$ cat config.mk
export PLATFORM = ihp-sg13g2
export DESIGN_NAME = ifu_flat
export DESIGN_NICKNAME = d
export VERILOG_FILES = /design/src/rtl/ifu_if.sv /design/src/rtl/ifu.sv /design/src/flat_wrapper.sv
export SDC_FILE = /design/constraint.sdc
export NUM_CORES = 1
export LEC_CHECK = 0
export BUFFER_PORTS_ARGS = -buffer_cell sg13g2_buf_1
export CORE_MARGIN = 20
export CORE_UTILIZATION = 50
export CTS_CLUSTER_SIZE = 8
export DETAILED_ROUTE_END_ITERATION = 8
export PLACE_DENSITY = 0.77
export SLEW_MARGIN = 20
export SYNTH_ARGS = -nofsm -noshare
export SYNTH_HDL_FRONTEND = slang
export SYNTH_SLANG_ARGS = --single-unit
$ cat constraint.sdc
create_clock -name clk -period 3.1 [get_ports clk]
set_input_delay 0.465 -clock clk [delete_from_list [all_inputs] [get_ports clk]]
set_output_delay 0.465 -clock clk [all_outputs]
set_load 0.01 [all_outputs]
$ cat src/rtl/ifu_if.sv
// Instruction-memory read port between the IFU (master) and the instruction memory (slave).
// Handshake: the master raises imem_req with imem_addr and holds both stable until the cycle
// in which the slave returns imem_ack=1; imem_rdata is valid only in that cycle.
interface ifu_if;
  logic        imem_req;
  logic [31:0] imem_addr;
  logic        imem_ack;
  logic [31:0] imem_rdata;

  modport master (output imem_req, output imem_addr, input imem_ack, input imem_rdata);
  modport slave  (input imem_req, input imem_addr, output imem_ack, output imem_rdata);
endinterface

$ cat src/rtl/ifu.sv
// Multi-cycle instruction fetch unit: fetches into IR, holds it until the controller commits.
// Optional misaligned-target trap enabled by defining IFU_ALIGN_CHECK_EN.
module ifu (
  input  logic         clk,
  input  logic         rst_n,
  input  logic         PCWr,
  input  logic [1:0]   NPCSel,
  input  logic [31:0]  reg_target,
  ifu_if.master        imem,
  output logic [31:0]  instr,
  output logic [5:0]   opcode,
  output logic [5:0]   funct,
  output logic [31:0]  pc,
  output logic [31:0]  pc_plus4,
  output logic         instr_valid,
  output logic         fetch_err,
  output logic [1:0]   dbg_state
);

  localparam logic [31:0] RESET_PC = 32'h0000_3000;

  typedef enum logic [1:0] {
    RESET_WAIT = 2'd0,
    FETCH      = 2'd1,
    HOLD       = 2'd2
`ifdef IFU_ALIGN_CHECK_EN
    ,ERR       = 2'd3
`endif
  } state_e;

  state_e      state_q, state_d;
  logic [31:0] pc_q, pc_d;
  logic [31:0] ir_q, ir_d;
  logic        req_q, req_d;
  logic        valid_q, valid_d;
  logic        err_q, err_d;

  logic [31:0] npc_raw;
  logic [31:0] npc;
  logic [31:0] br_off;

  assign pc_plus4 = pc_q + 32'd4;
  assign br_off   = {{14{ir_q[15]}}, ir_q[15:0], 2'b00};

  always_comb begin
    npc_raw = pc_plus4;
    case (NPCSel)
      2'd0:    npc_raw = pc_plus4;
      2'd1:    npc_raw = pc_plus4 + br_off;
      2'd2:    npc_raw = {pc_plus4[31:28], ir_q[25:0], 2'b00};
      default: npc_raw = reg_target;
    endcase
  end

`ifdef IFU_ALIGN_CHECK_EN
  assign npc = npc_raw;
`else
  // Without the trap, a misaligned target is silently rounded down to a word boundary.
  assign npc = npc_raw & 32'hFFFF_FFFC;
`endif

  always_comb begin
    state_d = state_q;
    pc_d    = pc_q;
    ir_d    = ir_q;
    req_d   = req_q;
    valid_d = valid_q;
    err_d   = err_q;
    case (state_q)
      RESET_WAIT: begin
        state_d = FETCH;
        req_d   = 1'b1;
      end
      FETCH: begin
        if (imem.imem_ack) begin
          ir_d    = imem.imem_rdata;
          state_d = HOLD;
          req_d   = 1'b0;
          valid_d = 1'b1;
        end
      end
      HOLD: begin
        if (PCWr) begin
          valid_d = 1'b0;
`ifdef IFU_ALIGN_CHECK_EN
          if (npc[1:0] != 2'b00) begin
            state_d = ERR;
            err_d   = 1'b1;
          end else begin
            pc_d    = npc;
            req_d   = 1'b1;
            state_d = FETCH;
          end
`else
          pc_d    = npc;
          req_d   = 1'b1;
          state_d = FETCH;
`endif
        end
      end
      default: begin
        // ERR is sticky until reset; outputs already hold their trap values.
        state_d = state_q;
      end
    endcase
  end

  always_ff @(posedge clk or negedge rst_n) begin
    if (!rst_n) begin
      state_q <= RESET_WAIT;
      pc_q    <= RESET_PC;
      ir_q    <= 32'h0;
      req_q   <= 1'b0;
      valid_q <= 1'b0;
      err_q   <= 1'b0;
    end else begin
      state_q <= state_d;
      pc_q    <= pc_d;
      ir_q    <= ir_d;
      req_q   <= req_d;
      valid_q <= valid_d;
      err_q   <= err_d;
    end
  end

  assign imem.imem_req  = req_q;
  assign imem.imem_addr = pc_q;
  assign instr          = ir_q;
  assign opcode         = ir_q[31:26];
  assign funct          = ir_q[5:0];
  assign pc             = pc_q;
  assign instr_valid    = valid_q;
  assign fetch_err      = err_q;
  assign dbg_state      = state_q;

endmodule

$ cat src/flat_wrapper.sv
// flat-port wrapper written by rule: the top's interface ports become plain ports
module ifu_flat 
  (clk, rst_n, PCWr, NPCSel, reg_target, instr, opcode, funct, pc, pc_plus4, instr_valid, fetch_err, dbg_state, imem_imem_req, imem_imem_addr, imem_imem_ack, imem_imem_rdata);
  ifu_if imem_i ();
  input  logic clk;
  input  logic rst_n;
  input  logic PCWr;
  input  logic [1:0] NPCSel;
  input  logic [31:0] reg_target;
  output logic [31:0] instr;
  output logic [5:0] opcode;
  output logic [5:0] funct;
  output logic [31:0] pc;
  output logic [31:0] pc_plus4;
  output logic instr_valid;
  output logic fetch_err;
  output logic [1:0] dbg_state;
  output wire logic [$bits(imem_i.imem_req)-1:0] imem_imem_req;
  output wire logic [$bits(imem_i.imem_addr)-1:0] imem_imem_addr;
  input wire logic [$bits(imem_i.imem_ack)-1:0] imem_imem_ack;
  input wire logic [$bits(imem_i.imem_rdata)-1:0] imem_imem_rdata;
  assign imem_imem_req = imem_i.imem_req;
  assign imem_imem_addr = imem_i.imem_addr;
  assign imem_i.imem_ack = imem_imem_ack;
  assign imem_i.imem_rdata = imem_imem_rdata;
  ifu u_core (.clk(clk), .rst_n(rst_n), .PCWr(PCWr), .NPCSel(NPCSel), .reg_target(reg_target), .imem(imem_i), .instr(instr), .opcode(opcode), .funct(funct), .pc(pc), .pc_plus4(pc_plus4), .instr_valid(instr_valid), .fetch_err(fetch_err), .dbg_state(dbg_state));
endmodule
==> results of run 1 <==
==> routing by layer <==
metal   global-route usage (%)  vias to the layer above  routed length, um
Metal1                       -                     3430                  -
Metal2                   25.84                     3018              15270
Metal3                   17.76                      191              13440
Metal4                  0.2445                        5               1078
Metal5                       0                        -                 40
==> critical path: stages (launching register included) <==
cell and delay, ps:
sg13g2_dfrbpq_1 260, sg13g2_nand4_1 150, sg13g2_buf_4 120, sg13g2_nor4_2 260, sg13g2_nand4_1 270, sg13g2_or3_1 290
sg13g2_nor3_2 220, sg13g2_and3_1 210, sg13g2_xnor2_1 150, sg13g2_inv_1 70, sg13g2_buf_1 100
==> power groups by stage <==
stage,registers [mW],logic [mW],clock network [mW]
after floorplan,1.86,1.99,0
after global placement,1.93,2.60,0
after detailed placement,1.94,2.64,0
after CTS,1.93,2.66,1.14
after global routing,1.98,2.93,1.18
final,1.93,2.66,1.13
==> cells in the mapped netlist (11+ instances only) <==
master           number
sg13g2_and2_1        19
sg13g2_inv_1         39
sg13g2_and3_1        11
sg13g2_xnor2_1       53
sg13g2_nor2_1        55
sg13g2_dfrbpq_1      65
sg13g2_or2_1         12
sg13g2_mux2_1        56
sg13g2_xor2_1        11
sg13g2_o21ai_1       93
sg13g2_a22oi_1       22
sg13g2_a221oi_1      24
sg13g2_nand2b_1      13
sg13g2_a21oi_1       52
sg13g2_nand3_1       24
sg13g2_nand2_1       84
sg13g2_nor4_1        17
sg13g2_nor3_1        18
sg13g2_buf_1        119
==> cells by family after synthesis <==
group	Yosys count	synth area share [%]
AOI/OAI and AO/OA	203	17.86
DFF	65	27.62
xor gates and xnor gates	64	8.058
buffers and inverters	178	11.85
and+or+nand+nor	304	24.08
muxes	61	10.47
other	1	0.06296
==> state kept, by name, summed over array words and instances (netlist names) <==
register	count
u_core.instr	32
u_core.dbg_state	2
u_core.instr_valid	1
u_core.imem.imem_addr	30
==> final timing paths <==
kind	startpoint	end	slack, ps	depth (start not counted)
worst max register to register	u_core.imem.imem_addr[2]$_DFFE_PN0P_	u_core.imem.imem_addr[28]$_DFFE_PN0P_	240	12
worst min-delay path	u_core.imem.imem_addr[15]$_DFFE_PN0P_	u_core.imem.imem_addr[15]$_DFFE_PN0P_	300	2
max in group asynchronous	rst_n	u_core.dbg_state[1]$_DFFE_PN0P_	1770	4
worst min register to register	u_core.imem.imem_addr[15]$_DFFE_PN0P_	u_core.imem.imem_addr[15]$_DFFE_PN0P_	300	2
worst max-delay path	u_core.imem.imem_addr[2]$_DFFE_PN0P_	pc_plus4[30]	240	10
min in group asynchronous	rst_n	u_core.imem.imem_addr[23]$_DFFE_PN0P_	590	1
==> cell usage in the layout (no fill, tap or decap), types with 11 or more instances in the layout <==
master           Yosys  final
sg13g2_buf_1       119    298
sg13g2_o21ai_1      93     93
sg13g2_nand2_1      84     84
sg13g2_dfrbpq_1     65     65
sg13g2_mux2_1       56     56
sg13g2_nor2_1       55     55
sg13g2_inv_1        39     54
sg13g2_xnor2_1      53     53
sg13g2_a21oi_1      52     52
sg13g2_nand3_1      24     24
sg13g2_a221oi_1     24     24
sg13g2_a22oi_1      22     22
sg13g2_and2_1       19     19
sg13g2_nor3_1       18     18
sg13g2_nor4_1       17     17
sg13g2_buf_16        0     16
sg13g2_nand2b_1     13     13
sg13g2_or2_1        12     12
sg13g2_and3_1       11     11
sg13g2_xor2_1       11     11
==> metrics by stage <==
stage	instance area [um^2]	util (%)	total power [mW]	hold slack, ps
finish	13460	60.18	5.716	302.3
global route	13460	60.18	6.090	317.6
CTS	13410	59.99	5.734	306.6
detailed placement	12580	56.27	4.584	294.4
global placement	12580	56.27	4.529	299.1
floorplan	11570	-	3.849	303.6
==> repair_timing <==
action / CTS / global route
setup buffers: 0 / 4
endpoints found under the setup margin: 0 / 4
hold buffers: 0 / 0
hold endpoints to repair: 0 / 0
==> area by class of cell <==
cell class,instances,area (um^2),area share (%)
multi-input combinational,632,6971,51.80
sequential,65,3184,23.66
timing repair buffer,301,2201,16.35
clock buffer,17,749.3,5.568
inverter,40,219.5,1.631
clock inverter,15,81.65,0.6067
tie,7,50.80,0.3775
==> results.md, run 1 <==
Power and ir drop:
- The design internal power is around 3.5 mW.
- In this run the static leakage power is 623.3 nW.
- The clock network is responsible for around 20% of the overall power.
- The analysis attributes to net switching a power of 2.203 mW.
- The share of total power dissipated in combinational logic is 46.5%.
- The worst vdd rail ir drop is ~4400 uV.
- The power density relative to cell area is around 420 nW/um^2.
- The switching fraction of total power is a little under 40%.
- Sequential cells burn 33.8% of the power.

Layout:
- The total number of nets in the final design is 1134.
- The number of antenna diodes in the final layout is 0.
- The non-filler instance count after layout is 1077.
- The final-layout fill cell count is between 1000 and 1500.
- The signed area change from the synthesized netlist to the final layout is 16.73%.
- The post-route netlist has about 2.8% of its cells at a drive strength greater than 1.

Route:
- The number of antenna-violating nets in the routed design is 0.
- Using the TritonRoute via totals, the vias-per-cell ratio works out to between 6 and 7.
- The violation count after the first detailed-route iteration is about 370.
- The final wirelength is 29820 um.
- Dividing the detail-routed wire length by the instance count gives 27.69 um.
- The routed layout has 6644 vias.
- After detailed routing, the number of remaining DRC violations is 0.
- The total iterations of the first detailed-routing run is 4.

Floorplan:
- The number of top-level design ports is 215.
- The design received a total of 0 well taps at floorplan.
- The die span in x is 191.8 um.
- In this run the standard cell core region covers 22360 um^2.
- Once the floorplan was initialized, standard cells occupied about 52% of the core.
- The area enclosed by the die boundary is around 37000 um^2.
- The die is roughly 190 um tall.
- The number of rows in the core area is 39.

Synthesis:
- The number of different library cells in the post-synthesis netlist is 36.
- The area of the mapped netlist is ~12000 um^2.
- Synthesis produced a netlist whose cell count is 876.
- The portion of synthesized cell area occupied by the leading cell type is 27.62%.
- Among all flip-flop cells after synthesis, the most frequent one is sg13g2_dfrbpq_1.
- In the post-synthesis netlist, the biggest area contributors are sg13g2_dfrbpq_1 28%, sg13g2_mux2_1 8.8%, sg13g2_buf_1 7.5%, sg13g2_o21ai_1 7.3%, sg13g2_xnor2_1 6.7%.
- Of all cell types, the one taking the most synthesized area is sg13g2_dfrbpq_1.
- Sequential cells were found to cover 27.62% of the synthesized design area.
- For this run, the number of Yosys warnings is 1.
- After synthesis, the mean cell area works out to 13.16 um^2.
- The number of synthesized register bits is 65.

Clock network:
- The tree is rooted in a sg13g2_buf_8.
- After clock tree synthesis, the clock-pin slew on the worst setup and hold paths is 30 ps.
- For the worst-skew pair, the clock arrives at the later sink with an insertion delay of 300 ps.
- The buffer depth of the longest clock path is 2.
- In this run the number of H-tree levels came out at 4.
- The clock sink total is 65.
- The CTS tree is built.
- In this run, CTS created clock tree buffers numbering 17.
- After clock tree synthesis, the repair step resized 0 gates.

Job:
- The count of max-cap constraint violations is 0.

STA:
- The number of endpoints with negative hold slack in the final report came to 0.
- The worst pin sits at a relative slew slack of 82.92%.
- Setup repair after global routing left no endpoint under its margin.
- Setup violations remaining at the end of the flow were counted as 0.
- In the final timing run, aggregate negative setup slack is 0 ps.
- The worst path needs ~2900 ps of the cycle, external delays included.
- The period utilization is just over 90%.
- The transition time at the pin with the least slew margin is approximately 430 ps.
- The final setup slack of the worst path is 240.4 ps.
- The max-slew violation count came to 0.
- The max-fanout violation count is 1.
- Static timing analysis puts the maximum clock frequency at 349.7 MHz.
- The clock skew is 10.37 ps.

Global route:
- The initial antenna violation count is 0.
- The number of global-route vias before repair is roughly 6600.
- The global-route congestion overflow total is 0.
- The maximum number of pins on one net before global-route repair is 17.
- The first-pass GRT wire length is between 40000 and 50000 um.
- The global router's overall resource usage is a little over a tenth.

Setup path:
- The largest fanout of any net on the critical path is 7.
- STA classifies the critical path endpoint as an output port.
- The critical path in this run is classified as reg2out.
- The critical path arrival is 2390 ps.
- STA classifies the critical path startpoint as a flop.
- For the worst setup path, the data required time is 2630 ps.

Placement:
- OpenSTA, run right after detailed placement, puts the worst setup slack at 287.9 ps.
- At the end of routability-driven placement, the weighted congestion stood at between 0.5 and 0.6.
- Summed over all nets, the half-perimeter wirelength after detailed placement is approximately 24000 um.
- In this run, placement finished with an instance count of 1041.
- The number of buffers added on ports is 205.

Outcome:
- The run finished, with violations left.
- The final reports fail on fanout limit.

Hold path:
- In this run the worst hold path is classified as reg2reg.
No activity file was read; power rests on OpenSTA's default activity.
==> inputs of run 2 (changes only) <==
Settings changed: CTS_BUF_LIST set to sg13g2_buf_4 sg13g2_buf_8.
==> results.md, run 2 (synthesis gave the netlist of run 1 again) <==
STA:
- Measured against its own limit, the worst slew margin works out to 82.72%.
- The max-fanout violation count was 1.
- Setup violations remaining at the end of the flow were counted as 0.
- The number of endpoints with negative hold slack in the final report came to 0.
- At the pin with the least slew margin, the transition time is 433.4 ps.
- For the finished layout, the period the worst path requires is 2792 ps.
- The max-slew violation count is 0.
- After layout, the worst path uses around nine tenths of the clock period.
- The aggregate negative setup slack is 0 ps.
- Setup repair after global routing left no endpoint under its margin.
- On the final layout, the worst clock skew is 9.320 ps.
- The maximum operating frequency is 358.1 MHz.

Setup path:
- At the worst endpoint, the required time is 2630 ps.
- The critical path contains buffers and inverters numbering 3 combined.
- The largest fanout of any net on the critical path is 7.
- The worst setup slack for register-to-register paths is 340 ps.
- The delay contributed by the slowest stage of the critical path is a little under 300 ps.
- The critical path goes through nand4_1 > buf_4 > nor4_2 > nand4_1 > or3_1 > nor3_2 > and3_1 > xnor2_1 > inv_1 > buf_1.
- STA classifies the critical path startpoint as a flop.
- The category of the worst setup path capture point is an output port.
- In this design, the critical path's most frequently occurring cell is sg13g2_nand4_1.
- The critical path class is reg2out.
- The kind of cell with the highest combined delay along the critical path is simple AND/OR/NAND/NOR gates.
- The slowest stage of the critical path is the sg13g2_or3_1 cell.
- Data arrives at the worst endpoint at 2330 ps.

Route:
- Once detail routing completed, the nets flagged for antenna violations numbered 0.
- The via count is ~6700.
- The violation count after the first detailed-route iteration is 462.
- For this block, the routed nets add up to between 20000 and 30000 um of wire.
- After detailed routing, the number of remaining DRC violations is 0.
- The first detailed-routing pass ran for 5 iterations.
- Dividing the detail-routed via count by the number of cells gives 6.226.
- After detailed routing, the average wire length per cell comes to 27.63 um.

Layout:
- The register with the most flip-flops in the layout has 32 of them.
- At the end of the flow, the number of nets in the layout was 1137.
- The signed area change from the synthesized netlist to the final layout is 13.91%.
- The layout cell share with drive strength beyond 1 is 2.870%.
- Leaving out fill and tap cells, the most frequent cells in the layout are 300 x sg13g2_buf_1, 93 x sg13g2_o21ai_1, 84 x sg13g2_nand2_1.
- The area of the multi-input gates is 6971 um^2.
- The library cell used most frequently in the layout, excluding fill and tap cells, is sg13g2_buf_1.
- Across the whole layout, storage elements account for between 3000 and 4000 um^2.
- The antenna cell count is 0.
- Cells fill 58.73% of the core in the end.
- Fill cells in the final layout number 1278.

Clock network:
- Clock tree synthesis inserted a total of 17 buffers.
- In this run, post-CTS hold repair placed 0 buffers.
- The cell sitting at the root of the clock tree is a sg13g2_buf_8.
- Gates resized during post-CTS repair numbered 0.
- Clock tree synthesis found a total of 65 sinks.
- No sink is reached through more buffers than the 2 on the longest clock path.
- The number of setup buffers added after CTS is 0.
- The CTS tree is built.
- The H-tree depth reported by CTS is 4.
- At the later pin of the worst-skew pair, clock insertion delay measures 240 ps.
- The clock transition at the register clock pins on the worst setup and hold paths after CTS is 30 ps.

Outcome:
- The final reports fail on fanout limit.
- The flow ran to the end, but the final reports show violations.

Floorplan:
- The die span in x is about 190 um.
- The number of rows in the core area is 39.
- Once the floorplan was initialized, standard cells occupied 51.56% of the core.
- The vertical die dimension is 191.8 um.
- The number of top-level design ports is 215.
- The floorplan step defined a die boundary enclosing 36800 um^2.
- The well tap count is 0.
- The core area is 22360 um^2.

Global route:
- The initial antenna violation count was 0.
- The maximum number of pins on one net before global-route repair is 17.
- For this run the aggregate overflow at the end of global routing stands at 0.
- The number of global-route vias before repair came to 6556.
- Global routing consumed, over all layers together, 10.77% of the routing resources.
- The first-pass GRT wire length is 45230 um.

Placement:
- The global placement routability congestion is 0.5780.
- Detailed placement ended at an HPWL of between 20000 and 25000 um.
- Port buffering added 205 buffers.

Job:
- The count of max-cap constraint violations is 0.

Power and ir drop:
- The worst vdd rail ir drop is 4750 uV.
- The power density relative to cell area is between 400 and 500 nW/um^2.
- The leakage power is 632.8 nW.

Hold path:
- The class of the tightest hold or removal check is reg2reg.
-- run 2: cell count changes in the layout (fill, tap and decap cells not counted) --
| cell | delta |
|---|---|
| sg13g2_buf_2 | +1 |
| sg13g2_buf_16 | -16 |
| sg13g2_buf_8 | +16 |
| sg13g2_buf_1 | +2 |
-- run 2: power by group --
group | switching, mW | total, mW | internal [mW]
clock network | 0.278 | 0.692 | 0.413
registers | 0.301 | 1.93 | 1.63
logic | 1.56 | 2.67 | 1.11
-- run 2: per-stage QoR --
| stage | hold slack (ps) | instance area, um^2 | instances | setup slack, ps | power [mW] |
|---|---|---|---|---|---|
| 2_1_floorplan | 303.6 | 11570 | 882 | 689.9 | 3.849 |
| 3_3_place_gp | 299.1 | 12580 | 1041 | 324.0 | 4.529 |
| 3_5_place_dp | 294.4 | 12580 | 1041 | 287.9 | 4.584 |
| 4_1_cts | 307.6 | 13070 | 1073 | 197.9 | 5.292 |
| 5_1_grt | 322.3 | 13130 | 1080 | 135.3 | 5.670 |
| 6_report | 301.0 | 13130 | 1080 | 307.7 | 5.295 |
-- run 2: layer usage --
metal | up-vias | global-route usage, % | wire, um
Metal5 | - | 0 | 17
Metal4 | 2 | 0.1956 | 1348
Metal1 | 3445 | - | -
Metal3 | 243 | 17.82 | 13540
Metal2 | 3034 | 25.99 | 14940
-- run 2: path summary, 6_finish.rpt --
check | startpoint | end | cells past startpoint
worst max-delay path | u_core.imem.imem_addr[2]$_DFFE_PN0P_ | pc_plus4[30] | 10
worst min-delay path | u_core.imem.imem_addr[15]$_DFFE_PN0P_ | u_core.imem.imem_addr[15]$_DFFE_PN0P_ | 2
worst max register to register | u_core.imem.imem_addr[2]$_DFFE_PN0P_ | u_core.imem.imem_addr[19]$_DFFE_PN0P_ | 14
worst min register to register | u_core.imem.imem_addr[15]$_DFFE_PN0P_ | u_core.imem.imem_addr[15]$_DFFE_PN0P_ | 2
max in group asynchronous | rst_n | u_core.dbg_state[1]$_DFFE_PN0P_ | 4
min in group asynchronous | rst_n | u_core.imem.imem_addr[23]$_DFFE_PN0P_ | 1
-- run 2: worst min-delay path: stages (launching register included) --
cell	delay [ps]
sg13g2_dfrbpq_1	190
sg13g2_nand2_1	40
sg13g2_o21ai_1	40
-- run 2: cell type report --
type	count	area share [%]
flip-flops and latches	65	24.25
multi-input cells	632	53.08
clock buffers	17	3.053
clock inverters	15	0.6217
inverters	40	1.672
repair buffers	304	16.94
tie cells	7	0.3868
